**config.mk**
```make
export PLATFORM = asap7
export DESIGN_NAME = match_logger
export DESIGN_NICKNAME = d
export VERILOG_FILES = /design/src/rtl/match_logger_pkg.sv /design/src/rtl/match_logger_ts_fifo.sv /design/src/rtl/match_logger.sv
export SDC_FILE = /design/constraint.sdc
export NUM_CORES = 1
export LEC_CHECK = 0
export ABC_AREA = 1
export BUFFER_PORTS_ARGS = -buffer_cell BUFx2_ASAP7_75t_R
export CORE_MARGIN = 1.2
export CORE_UTILIZATION = 60
export CORNER = BC
export CTS_CLUSTER_SIZE = 10
export DETAILED_ROUTE_END_ITERATION = 10
export PLACE_DENSITY = 0.82
export SLEW_MARGIN = 20
export SYNTH_ARGS = -nofsm -noshare
export SYNTH_HDL_FRONTEND = slang
export SYNTH_SLANG_ARGS = --single-unit
```
**constraint.sdc**
```tcl
# times in ps, capacitances in fF
create_clock -name clk -period 390 [get_ports clk]
set_clock_uncertainty 5 [all_clocks]
set_input_delay 0 -clock clk [delete_from_list [all_inputs] [get_ports clk]]
set_output_delay 0 -clock clk [all_outputs]
set_load 2 [all_outputs]
```
**src/rtl/match_logger_pkg.sv**
```systemverilog
// match_logger_pkg: shared defaults, pointer width helper, timestamp type, FIFO states
package match_logger_pkg;
    localparam int CNT_W_DEF = 8;
    localparam int TS_W_DEF  = 8;
    localparam int DEPTH_DEF = 4;

    typedef logic [TS_W_DEF-1:0] ts_t;

    typedef enum logic [1:0] {ST_EMPTY, ST_PARTIAL, ST_FULL} fifo_st_e;

    // read/write pointers carry one extra bit so full and empty are distinguishable
    function automatic int ptr_w(input int depth);
        return $clog2(depth) + 1;
    endfunction
endpackage

```
**src/rtl/match_logger_ts_fifo.sv**
```systemverilog
// ts_fifo: first-word-fall-through timestamp FIFO with drop reporting
// Ports: clk, reset (async high), clr (sync), push/push_data (write), pop (accept head),
//        head (oldest entry, 0 when empty), valid (non-empty), full, drop_pulse (push lost)
module ts_fifo
    import match_logger_pkg::*;
#(
    parameter int W     = TS_W_DEF,
    parameter int DEPTH = DEPTH_DEF
) (
    input  logic         clk,
    input  logic         reset,
    input  logic         clr,
    input  logic         push,
    input  logic [W-1:0] push_data,
    input  logic         pop,
    output logic [W-1:0] head,
    output logic         valid,
    output logic         full,
    output logic         drop_pulse
);
    localparam int PW = ptr_w(DEPTH);
    localparam int AW = PW - 1;

    logic [W-1:0]  r_mem [DEPTH];
    logic [PW-1:0] r_wr, r_rd;
    fifo_st_e      r_state;
    logic          w_pop, w_push;
    logic [PW-1:0] w_cnt, w_cnt_nxt;

    // a pop frees a slot in the same edge, so a full FIFO still accepts a push alongside a pop
    always_comb begin
        w_pop      = pop && r_state != ST_EMPTY;
        w_push     = push && (r_state != ST_FULL || w_pop);
        w_cnt      = r_wr - r_rd;
        w_cnt_nxt  = w_cnt + PW'(w_push) - PW'(w_pop);
        drop_pulse = push && r_state == ST_FULL && !w_pop;
    end

    assign valid = r_state != ST_EMPTY;
    assign full  = r_state == ST_FULL;
    assign head  = valid ? r_mem[r_rd[AW-1:0]] : '0;

    always_ff @(posedge clk)
        if (w_push && !clr)
            r_mem[r_wr[AW-1:0]] <= push_data;

    always_ff @(posedge clk or posedge reset) begin
        if (reset) begin
            r_wr    <= '0;
            r_rd    <= '0;
            r_state <= ST_EMPTY;
        end else if (clr) begin
            r_wr    <= '0;
            r_rd    <= '0;
            r_state <= ST_EMPTY;
        end else begin
            r_wr    <= r_wr + PW'(w_push);
            r_rd    <= r_rd + PW'(w_pop);
            r_state <= (w_cnt_nxt == '0) ? ST_EMPTY :
                       (w_cnt_nxt == PW'(DEPTH)) ? ST_FULL : ST_PARTIAL;
        end
    end
endmodule

```
**src/rtl/match_logger.sv**
```systemverilog
// match_logger: counts detector matches and queues their bit-position timestamps
// Ports: clk, reset (async high), z (match pulse), enable (advance/sample), clr (sync clear),
//        ts_ready/ts_valid/ts_data (FWFT pop), match_cnt, cnt_sat, fifo_full, overflow
module match_logger
    import match_logger_pkg::*;
#(
    parameter int CNT_W = CNT_W_DEF,
    parameter int TS_W  = TS_W_DEF,
    parameter int DEPTH = DEPTH_DEF
) (
    input  logic             clk,
    input  logic             reset,
    input  logic             z,
    input  logic             enable,
    input  logic             clr,
    input  logic             ts_ready,
    output logic             ts_valid,
    output logic [TS_W-1:0]  ts_data,
    output logic [CNT_W-1:0] match_cnt,
    output logic             cnt_sat,
    output logic             fifo_full,
    output logic             overflow
);
    logic [TS_W-1:0]  r_pos;
    logic [CNT_W-1:0] r_cnt;
    logic             r_sat, r_ovf;
    logic             w_match, w_drop;
    logic [CNT_W-1:0] w_cnt_nxt;

    assign w_match   = enable && z;
    assign w_cnt_nxt = (w_match && r_cnt != '1) ? r_cnt + 1'b1 : r_cnt;

    // the FIFO applies clr itself, so it drops a push/pop arriving with clr
    ts_fifo #(.W(TS_W), .DEPTH(DEPTH)) u_fifo (
        .clk       (clk),
        .reset     (reset),
        .clr       (clr),
        .push      (w_match),
        .push_data (r_pos),
        .pop       (ts_ready),
        .head      (ts_data),
        .valid     (ts_valid),
        .full      (fifo_full),
        .drop_pulse(w_drop)
    );

    always_ff @(posedge clk or posedge reset) begin
        if (reset) begin
            r_pos <= '0;
            r_cnt <= '0;
            r_sat <= 1'b0;
            r_ovf <= 1'b0;
        end else if (clr) begin
            r_pos <= '0;
            r_cnt <= '0;
            r_sat <= 1'b0;
            r_ovf <= 1'b0;
        end else begin
            if (enable)
                r_pos <= r_pos + 1'b1;
            r_cnt <= w_cnt_nxt;
            r_sat <= r_sat || (&w_cnt_nxt);
            r_ovf <= r_ovf || w_drop;
        end
    end

    assign match_cnt = r_cnt;
    assign cnt_sat   = r_sat;
    assign overflow  = r_ovf;
endmodule

```
* Word level (Yosys, flattened, before mapping)
Memory sizes are Yosys's and may differ from the RTL's.
Cells that the tools add are included.
Widths: inputs -> output; s select.
** Operators by class
- Add/subtract/negate cells :: 7
- Eq/ne operators :: 4
- Multiplexer cells :: 14
- Reduce and logical (&&, ||, !) cells :: 16
** Operators with widths (count)
- $mux 8 :: 5
- $add 8x1->8 const B :: 2
- $add 3x1->3 :: 3
- $ne 8x8->1 const B :: 1
- $reduce_and 8->1 :: 1
- $logic_and 1x1->1 :: 7
- $mux 2 :: 3
- $mux 3 :: 2
- $mux 1 :: 4
- $reduce_bool 2->1 :: 2
- $eq 3x3->1 const B :: 1
- $logic_not 3->1 :: 1
- $logic_or 1x1->1 :: 3
- $sub 3x1->3 :: 1
- $sub 3x3->3 :: 1
- $eq 2x2->1 const B :: 1
- $logic_not 1->1 :: 2
- $ne 2x2->1 const B :: 1
** Storage, ports and cells
- Input port bits :: 6
- Memories kept :: 1
- Output and inout bits :: 20
- Flip-flop bits (word level) :: 26
- Logic and storage cells :: 49
- Memory bits (writable) :: 32
** Memories
- u_fifo.r_mem :: depth 4, bits a word 8, read ports 1, clocked after Yosys merged registers in 0, wr ports 1, RTL line match_logger_ts_fifo.sv:24 : logic [W-1:0] r_mem [DEPTH];

* Depth between registers and ports, before layout
Gate-level depths: netlist of run 1.
- Depth after elaboration :: 10
- Depth in mapped cells :: 10
- Gate-level depth less buffers :: 10

* Cells and area by module
A second synthesis of run 1 with hierarchy kept.
** Second synthesis, totals
- Cells, all modules :: 377
- Area total of the unflattened synthesis :: 49.062 sq um
** Modules (own cells, without submodules)
- ts_fifo :: instances 1, cells an instance 261, area an instance 33.301 sq um, sequential area each 12.364 sq um
- match_logger :: instances 1, cells an instance 116, area an instance 15.761 sq um, sequential area each 6.823 sq um

* Least setup slack after synthesis of run 1
OpenSTA, ideal clock, no wires.
- Path kind :: flip-flop to flip-flop
- Start :: register u_fifo.r_rd[0]
- End :: register u_fifo.r_state[1]
- Library setup time :: 14.8 ps
- Clock period less this slack :: 278.5 ps
- Arrival :: 258.7 ps
- Required time :: 370.2 ps
- Buffers on the path :: 3
- Setup slack :: 111.5 ps
- Cell stages (with the launch flop) :: 11
- Cells stage by stage :: DFFASRHQNx1 BUFx2 INVx1 BUFx2 BUFx2 FAx1 FAx1 INVx1 AND3x1 XOR2x2 OA211x2
** Between the ends
- Word-level cells in the longest chain between the ends :: 7
- Elaborated cells between the ends (all ways) :: 8
- Those cells by class :: add/sub (3); eq/ne (1); mux (3); reduce/logical (1)
** Ends and longest elaborated chain
- start: declaration :: RTL line match_logger_ts_fifo.sv:25 : logic [PW-1:0] r_wr, r_rd;
- start signal: assignment :: RTL line match_logger_ts_fifo.sv:58 : r_rd <= r_rd + PW'(w_pop);
- $sub 3x3->3 * :: RTL line match_logger_ts_fifo.sv:34 : w_cnt = r_wr - r_rd;
- $add 3x1->3 * :: RTL line match_logger_ts_fifo.sv:35 : w_cnt_nxt = w_cnt + PW'(w_push) - PW'(w_pop);
- $sub 3x1->3 * :: RTL line match_logger_ts_fifo.sv:35
- $eq 3x3->1 :: RTL line match_logger_ts_fifo.sv:60 : (w_cnt_nxt == PW'(DEPTH)) ? ST_FULL : ST_PARTIAL;
- $mux 2 :: RTL line match_logger_ts_fifo.sv:60
- $mux 2 * :: RTL line match_logger_ts_fifo.sv:59 : r_state <= (w_cnt_nxt == '0) ? ST_EMPTY :
- $mux 2 * :: RTL line match_logger_ts_fifo.sv:52 : end else if (clr) begin
- end signal: assignment :: RTL line match_logger_ts_fifo.sv:59
- end: declaration :: RTL line match_logger_ts_fifo.sv:26 : fifo_st_e r_state;
Mark *: on every way between the ends. The rest lies on a longest branch, timed or not.
A chain may end at the register's enable or synchronous reset.

* Worst setup path after layout of run 1
- Start :: register u_fifo.r_state[1]
- End :: register u_fifo.r_state[1]
** Between the ends
- Word-level cells in the longest chain between the ends :: 10
- Elaborated cells between the ends (all ways) :: 12
- Those cells by class :: add/sub (2); eq/ne (2); mux (3); reduce/logical (5)
** Ends and longest elaborated chain
- $reduce_bool 2->1 :: RTL line match_logger_ts_fifo.sv:32 : w_pop = pop && r_state != ST_EMPTY;
- $logic_and 1x1->1 :: RTL line match_logger_ts_fifo.sv:32
- $logic_or 1x1->1 :: RTL line match_logger_ts_fifo.sv:33 : w_push = push && (r_state != ST_FULL || w_pop);
- $logic_and 1x1->1 :: RTL line match_logger_ts_fifo.sv:33
- $add 3x1->3 :: RTL line match_logger_ts_fifo.sv:35
- $sub 3x1->3 * :: RTL line match_logger_ts_fifo.sv:35
- $eq 3x3->1 :: RTL line match_logger_ts_fifo.sv:60
- $mux 2 :: RTL line match_logger_ts_fifo.sv:60
- $mux 2 * :: RTL line match_logger_ts_fifo.sv:59
- $mux 2 * :: RTL line match_logger_ts_fifo.sv:52
Marked as above.

==> reports/qor.yml, run 1 <==
drt_iter0_drc: 73
synthDistinctLibCells: 30
ir_worst_vdd_v: 0.00258
fmax_ghz: 3.48
grt.busiest_layer: "M2"
critical_path.startpoint_type: "register"
cts_tree: "built"
endpoint_kind: "register"
worstSetupPathType: "reg2reg"
cp.required_ps: 419
ys_warn_count: 1
globalplace.congestion: 0.563
cts.repair.resized: 0
cp_common_cell: "FAx1"
nets: 381
syn_area_um2: 42.6
syn_area_per_cell_um2: 0.137
wl_per_cell_um: 1.66
h-tree-depth: 3
ant_nets: 0
hold_viol: 0
maxCapViolations: 0
grt_util_m2: 0.198
drc: 0
via_count: 2874
drt_first_pass_iters: 3
status: "finished clean"
power_density_nw_per_um2: 11900
numCtsBuffers: 9
ioPinCount: 26
ys_ff_latch: 58
synthToLayoutAreaGrowth_pct: 13.3
yosysSeqAreaShare: 0.450
grt_usage: 0.0816
drt-total-wl_um: 726
cts_sinks: 58
grt_pass1_wl_mm: 1.20
grt_overflow_total: 0
n_antenna_cell: 0
critPathMaxStageDelay_ps: 51
design.die.area_um2: 117
coreArea_um2: 67.8
layout-drive-gt1-share: 0.296
ys.flop_type: "DFFHQNx1"
use_m4: 0.0194
cts-root-buf: "BUFx2"
fin_crit_sh: 0.737
die_h_um: 10.8
vias_per_cell: 6.56
port_buffers: 25
fin_crit_ps: 288
synth-async-reset-ratio: 0.448
cp_slowest_cell: "DFFASRHQNx1"
slew_headroom: 0.500
grt_max_degree: 27
clockBufferDepth: 2
fin_setup_tns_ps: 0
path_cells: "AND2x2, NOR2x1, FAx1, FAx1, INVx1, AND3x1, XOR2x2, OA211x2"
drv_slew: 0
fillCellCount: 335
final_core_utilization: 0.712
clkLatencyLatePin_ps: 44
grt_util_m3: 0.151
finalSetupViolCount: 0
p_leak_uw: 0.0253
die_w_um: 10.8
min_path_type: "in2reg"
grt_pass1_vias: 2584
total_power_uw: 574
rsz0062_at_grt: "no"
start_util: 0.629
cts_setup_buffers: 0
worst-path-max-fanout: 10
place_hpwl_um: 505
row_count: 30
path_clk_slew_ps: 23
crit_arrival_ps: 316
postCtsHoldBufs: 13
worst_slew_pin_slew_ps: 160
synthCells: 311
[area by class of cell]
type                    count  area (um2)  area share
tie cells                  26        1.14      0.0236
flip-flops and latches     58        19.2       0.397
clock buffers              12       0.962      0.0199
repair buffers             39        2.86      0.0592
inverters                  36        1.60      0.0332
well taps                  60        1.75      0.0362
multi-input cells         203        20.5       0.424
clock inverters             4       0.321     0.00664
[where the power goes]
group / internal [uW] / switching, uW / total, uW
Clock: 52.2 / 86.9 / 139
Sequential: 236 / 27.9 / 263
Combinational: 90.0 / 81.6 / 172
[synth_stat cells (all sizes together), types with 2 or more instances]
library cell	number	area, um2
AND2	5	0.496
OAI21	5	0.583
OR4	3	0.306
INV	36	1.60
AOI21	13	1.52
OA21	33	3.37
BUF	13	1.33
NAND2	40	3.73
DFFASRHQN	26	9.86
FA	2	0.408
NOR2	29	2.60
XOR2	7	1.12
AO21	45	3.97
AND3	14	1.36
DFFHQN	32	9.33
NAND3	4	0.642
[flip-flops by register name, indices dropped and copies added (netlist names)]
| register | flops |
|---|---|
| cnt_sat | 1 |
| u_fifo.r_wr | 3 |
| u_fifo.r_state | 2 |
| u_fifo.r_rd | 3 |
| r_pos | 8 |
| overflow | 1 |
| u_fifo.r_mem | 32 |
| match_cnt | 8 |
[cell usage in the layout (no fill, tap or decap), drive strengths merged]
cell,count
OAI21,5
INV,40
AND4,1
DFFASRHQN,26
AOI21,13
TIEHI,26
DFFHQN,32
NOR2,29
AO21,45
OA21,33
AND3,14
XOR2,7
AND2,5
NAND3,4
OA211,1
FA,2
NAND2,40
NOR3,1
OR4,3
BUF,51
[worst paths after layout]
| check | from | end | slack (ps) | cells after the start |
|---|---|---|---|---|
| setup / recovery | u_fifo.r_state[1] | u_fifo.r_state[1] | 102 | 8 |
| max in group asynchronous | reset | r_pos[7] | 340 | 4 |
| min in group asynchronous | reset | match_cnt[7] | 9 | 4 |
| hold reg to reg | match_cnt[7] | match_cnt[7] | 37 | 1 |
| setup reg to reg | u_fifo.r_state[1] | u_fifo.r_state[1] | 102 | 8 |
| hold / removal | clr | r_pos[1] | 4 | 5 |
[metrics by stage]
| step | cell area (um2) | setup WS [ps] | instances | hold WS (ps) |
|---|---|---|---|---|
| 2_1_floorplan | 43.7 | 112 | 336 | -0.795 |
| 3_3_place_gp | 46.1 | 109 | 409 | 18.0 |
| 3_5_place_dp | 46.1 | 103 | 409 | 18.1 |
| 4_1_cts | 48.3 | 101 | 438 | 0.744 |
| 5_1_grt | 48.3 | 92.1 | 438 | 1.61 |
| 6_report | 48.3 | 102 | 438 | 3.87 |
[critical path: cells and delay by family, from the launching register on]
family	cells	cell delay, ps
flip-flops	1	51
AO/OA/AOI/OAI	1	19
XOR/XNOR	1	28
AND/OR/NAND/NOR	3	87
buffers and inverters	1	11
adder cells (fa/ha/maj)	2	75
[per-layer routing]
metal	vias up	wire, um
M7	-	0
M6	0	0
M5	0	30
M4	34	55
M3	152	345
M2	1583	294
M1	1105	-
[cell families after synthesis]
family / count (synthesis) / share of synthesized area
AOI/OAI and AO/OA: 97 / 0.224
other: 1 / 0.00103
adders and majority gates: 2 / 0.00958
xor gates and xnor gates: 7 / 0.0263
and+or+nand+nor: 97 / 0.220
buffers and inverters: 49 / 0.0687
DFF: 58 / 0.450
No activity file was read; power rests on OpenSTA's default activity.
==> run 2: changes to the inputs <==
--- a/config.mk
+++ b/config.mk
@@ -5,14 +5,14 @@
 export SDC_FILE = /design/constraint.sdc
 export NUM_CORES = 1
 export LEC_CHECK = 0
-export ABC_AREA = 1
+export ABC_AREA = 0
 export BUFFER_PORTS_ARGS = -buffer_cell BUFx2_ASAP7_75t_R
 export CORE_MARGIN = 1.2
 export CORE_UTILIZATION = 60
 export CORNER = BC
 export CTS_CLUSTER_SIZE = 10
 export DETAILED_ROUTE_END_ITERATION = 10
-export PLACE_DENSITY = 0.82
+export PLACE_DENSITY = 0.81
 export SLEW_MARGIN = 20
 export SYNTH_ARGS = -nofsm -noshare
 export SYNTH_HDL_FRONTEND = slang
==> constraint.sdc (replaced) <==
# times in ps, capacitances in fF
create_clock -name clk -period 295 [get_ports clk]
set_clock_uncertainty 5 [all_clocks]
set_input_delay 0 -clock clk [delete_from_list [all_inputs] [get_ports clk]]
set_output_delay 0 -clock clk [all_outputs]
set_load 2 [all_outputs]
==> reports/qor.yml, run 2 <==
coreArea_um2: 71.0  # +4.7%
ys.flop_type: "DFFHQNx1"
netlist.top_cell.by_area: "DFFASRHQNx1"
fin_crit_sh: 0.854  # +0.116
ys_ff_latch: 58  # unchanged
critical_path.startpoint_type: "register"
finalSetupViolCount: 0  # unchanged
drt_iter0_drc: 81  # +11%
synthToLayoutAreaGrowth_pct: 12.8
vias_per_cell: 6.79  # +3.5%
via_count: 2987  # +3.9%
multi_input_area_um2: 21.0  # +2.7%
place_hpwl_um: 526  # +4.1%
cts-root-buf: "BUFx2"
r2r-start: "u_fifo.r_state[0]"
cts.repair.resized: 0  # unchanged
syn_area_per_cell_um2: 0.138  # +0.66%
fmax_ghz: 3.97  # +14%
p_int_uw: 552  # +46%
worstSetupPathType: "reg2reg"
ioPinCount: 26  # unchanged
postCtsHoldBufs: 14  # +1
placed_area_um2: 47.1  # +2.3%
h-tree-depth: 3  # unchanged
yosys-top-cells-area: "DFFASRHQNx1, DFFHQNx1, AOI21x1"
worst-path-max-fanout: 6  # -4
drc: 0  # unchanged
ant_nets: 0  # unchanged
final_common_cell: "BUFx2"
slew_headroom: 0.484  # -0.0161
grt_max_degree: 34  # +26%
nets: 381  # unchanged
start_util: 0.620  # -0.00852
worstHoldStart: "enable"
cts_setup_buffers: 0  # unchanged
die_h_um: 11.0  # +1.3%
clkPwrFrac: 0.254  # +0.012
grt_overflow_total: 0  # unchanged
final_cell_area_um2: 49.6  # +2.8%
synthCells: 319  # +2.6%
p_leak_uw: 0.0267  # +5.5%
whs_path_depth: 5  # unchanged
seq_power_share: 0.427  # -0.032
ys_warn_count: 1  # unchanged
r2r_slack_ps: 43  # -59 ps
row_count: 31  # +3.3%
drt-total-wl_um: 769  # +5.9%
cts_tree: "built"
fin_crit_ps: 252  # -35.7 ps
worst_slew_pin_slew_ps: 165  # +5.17 ps
cp.required_ps: 320  # -99 ps
design.die.area_um2: 120  # +2.5%
r2r-end: "u_fifo.r_state[1]"
min_path_type: "in2reg"
fillCellCount: 377  # +13%
numCtsBuffers: 9  # unchanged
n_antenna_cell: 0  # unchanged
power_density_nw_per_um2: 16700  # +41%
port_buffers: 25  # unchanged
reg2regPathDepth: 8  # unchanged
synth_common_cells: "INVx1, AOI21x1, DFFHQNx1"
status: "finished clean"
layout-drive-gt1-share: 0.310  # +0.0132
yosysSeqAreaShare: 0.436  # -0.0142
syn_area_um2: 44.0  # +3.2%
wl_per_cell_um: 1.75  # +5.4%
die_w_um: 11.0  # +1.3%
hold_viol: 0  # unchanged
largest_register_ffs: 32  # unchanged
cts_sinks: 58  # unchanged
grt_pass1_wl_mm: 1.32  # +10%
drt_first_pass_iters: 3  # unchanged
grt_usage: 0.0831  # +0.00153
endpoint_kind: "register"
synth_top_area_share: 0.224  # -0.00727
grt_pass1_vias: 2879  # +11%
p_comb_frac: 0.319  # +0.020
switchingPower_uw: 278  # +42%
yosysMostFrequentCell: "INVx1"
path_clk_slew_ps: 20  # -3 ps
maxCapViolations: 0  # unchanged
p_sw_frac: 0.335  # -0.00711
globalplace.congestion: 0.560  # -0.62%
seq_area_um2: 19.2  # unchanged
synth-async-reset-ratio: 0.448  # unchanged
fin_setup_tns_ps: 0  # unchanged
clkLatencyLatePin_ps: 44  # about the same
hold_path_end: "match_cnt[0]"
final_cell_mix: "BUFx2, INVx1, AOI21x1"
clockBufferDepth: 2  # unchanged
rsz0062_at_grt: "no"
synthDistinctLibCells: 28  # -6.7%
drv_slew: 0  # unchanged
ir_worst_vdd_v: 0.00395  # +53%
crit_arrival_ps: 277  # -40 ps
## run 2: changes by cell type in the layout (fill, tap and decap cells not counted), moves of 6 or more
| cell | before | now |
|---|---|---|
| NOR2x1 | 28 | 3 |
| NAND2x1 | 36 | 23 |
| AND3x1 | 12 | 29 |
| OR3x1 | 0 | 10 |
| OA211x2 | 1 | 19 |
| AND2x2 | 4 | 11 |
| AOI21x1 | 13 | 36 |
| XNOR2x2 | 0 | 6 |
| AND4x1 | 1 | 19 |
| OA21x2 | 33 | 13 |
| AO21x1 | 43 | 3 |
## run 2: routing by layer
layer / share of wire / global-route usage / vias to the layer above / wire length [um]
M1: - / - / 1172 / -
M2: 0.38 / 0.192 / 1648 / 291
M3: 0.51 / 0.165 / 148 / 394
M4: 0.086 / 0.0228 / 19 / 66
M5: 0.021 / 0.0247 / 0 / 16
M6: 0 / 0 / 0 / 0
M7: 0 / 0 / - / 0
## run 2: area by class of cell
type	count	area share
tie cells	26	0.0229
inverters	39	0.0358
clock buffers	14	0.0279
well taps	62	0.0364
flip-flops and latches	58	0.387
repair buffers	43	0.0643
multi-input cells	196	0.424
clock inverters	2	0.00235
## run 2: per-stage QoR
| stage | std cells | setup slack (ps) | power, uW | utilization | hold WS (ps) |
|---|---|---|---|---|---|
| after global placement | 410 | 51.3 | 623 | 0.664 | 13.5 |
| after global routing | 440 | 35.5 | 859 | 0.699 | 1.72 |
| final | 440 | 43.2 | 830 | 0.699 | 2.05 |
| after CTS | 440 | 43.4 | 833 | 0.699 | 0.796 |
| after detailed placement | 410 | 46.7 | 627 | 0.664 | 14.5 |
| after floorplan | 344 | 46.6 | 584 | - | 10.7 |
## run 2: worst max-delay path: stages, from the launching register on
cell,delay (ps)
DFFASRHQNx1,49
INVx1,15
OA31x2,28
INVx5,8
FAx1,21
FAx1,58
OR3x1,30
NOR2x1,9
OA21x2,15
## run 2: power by group through the flow
stage	Combinational [uW]	Sequential, uW	Clock [uW]
global placement	259	363	0
finish	265	355	211
floorplan	228	356	0
global route	280	358	221
detailed placement	263	364	0
CTS	267	355	212
## run 2: kinds of logic (layout without fill, tap and decap cells)
kind of cell             after synthesis  count (layout)  share of synthesized area
AO/OA/AOI/OAI                         81              81                      0.218
XOR/XNOR                               9               9                     0.0328
adder cells (fa/ha/maj)                2               2                    0.00927
buffers and inverters                 64              98                     0.0855
flip-flops                            58              58                      0.436
other                                  1              26                   0.000994
AND/OR/NAND/NOR                      104             104                      0.218
## run 2: worst max path at each step
| stage | from | cells past startpoint | endpoint |
|---|---|---|---|
| floorplan | u_fifo.r_state[0] | 8 | u_fifo.r_state[1] |
| global placement | u_fifo.r_state[0] | 8 | u_fifo.r_state[1] |
| detailed placement | u_fifo.r_state[0] | 8 | u_fifo.r_state[1] |
| CTS | u_fifo.r_state[0] | 8 | u_fifo.r_state[1] |
| global route | u_fifo.r_state[0] | 8 | u_fifo.r_state[1] |
| finish | u_fifo.r_state[0] | 8 | u_fifo.r_state[1] |
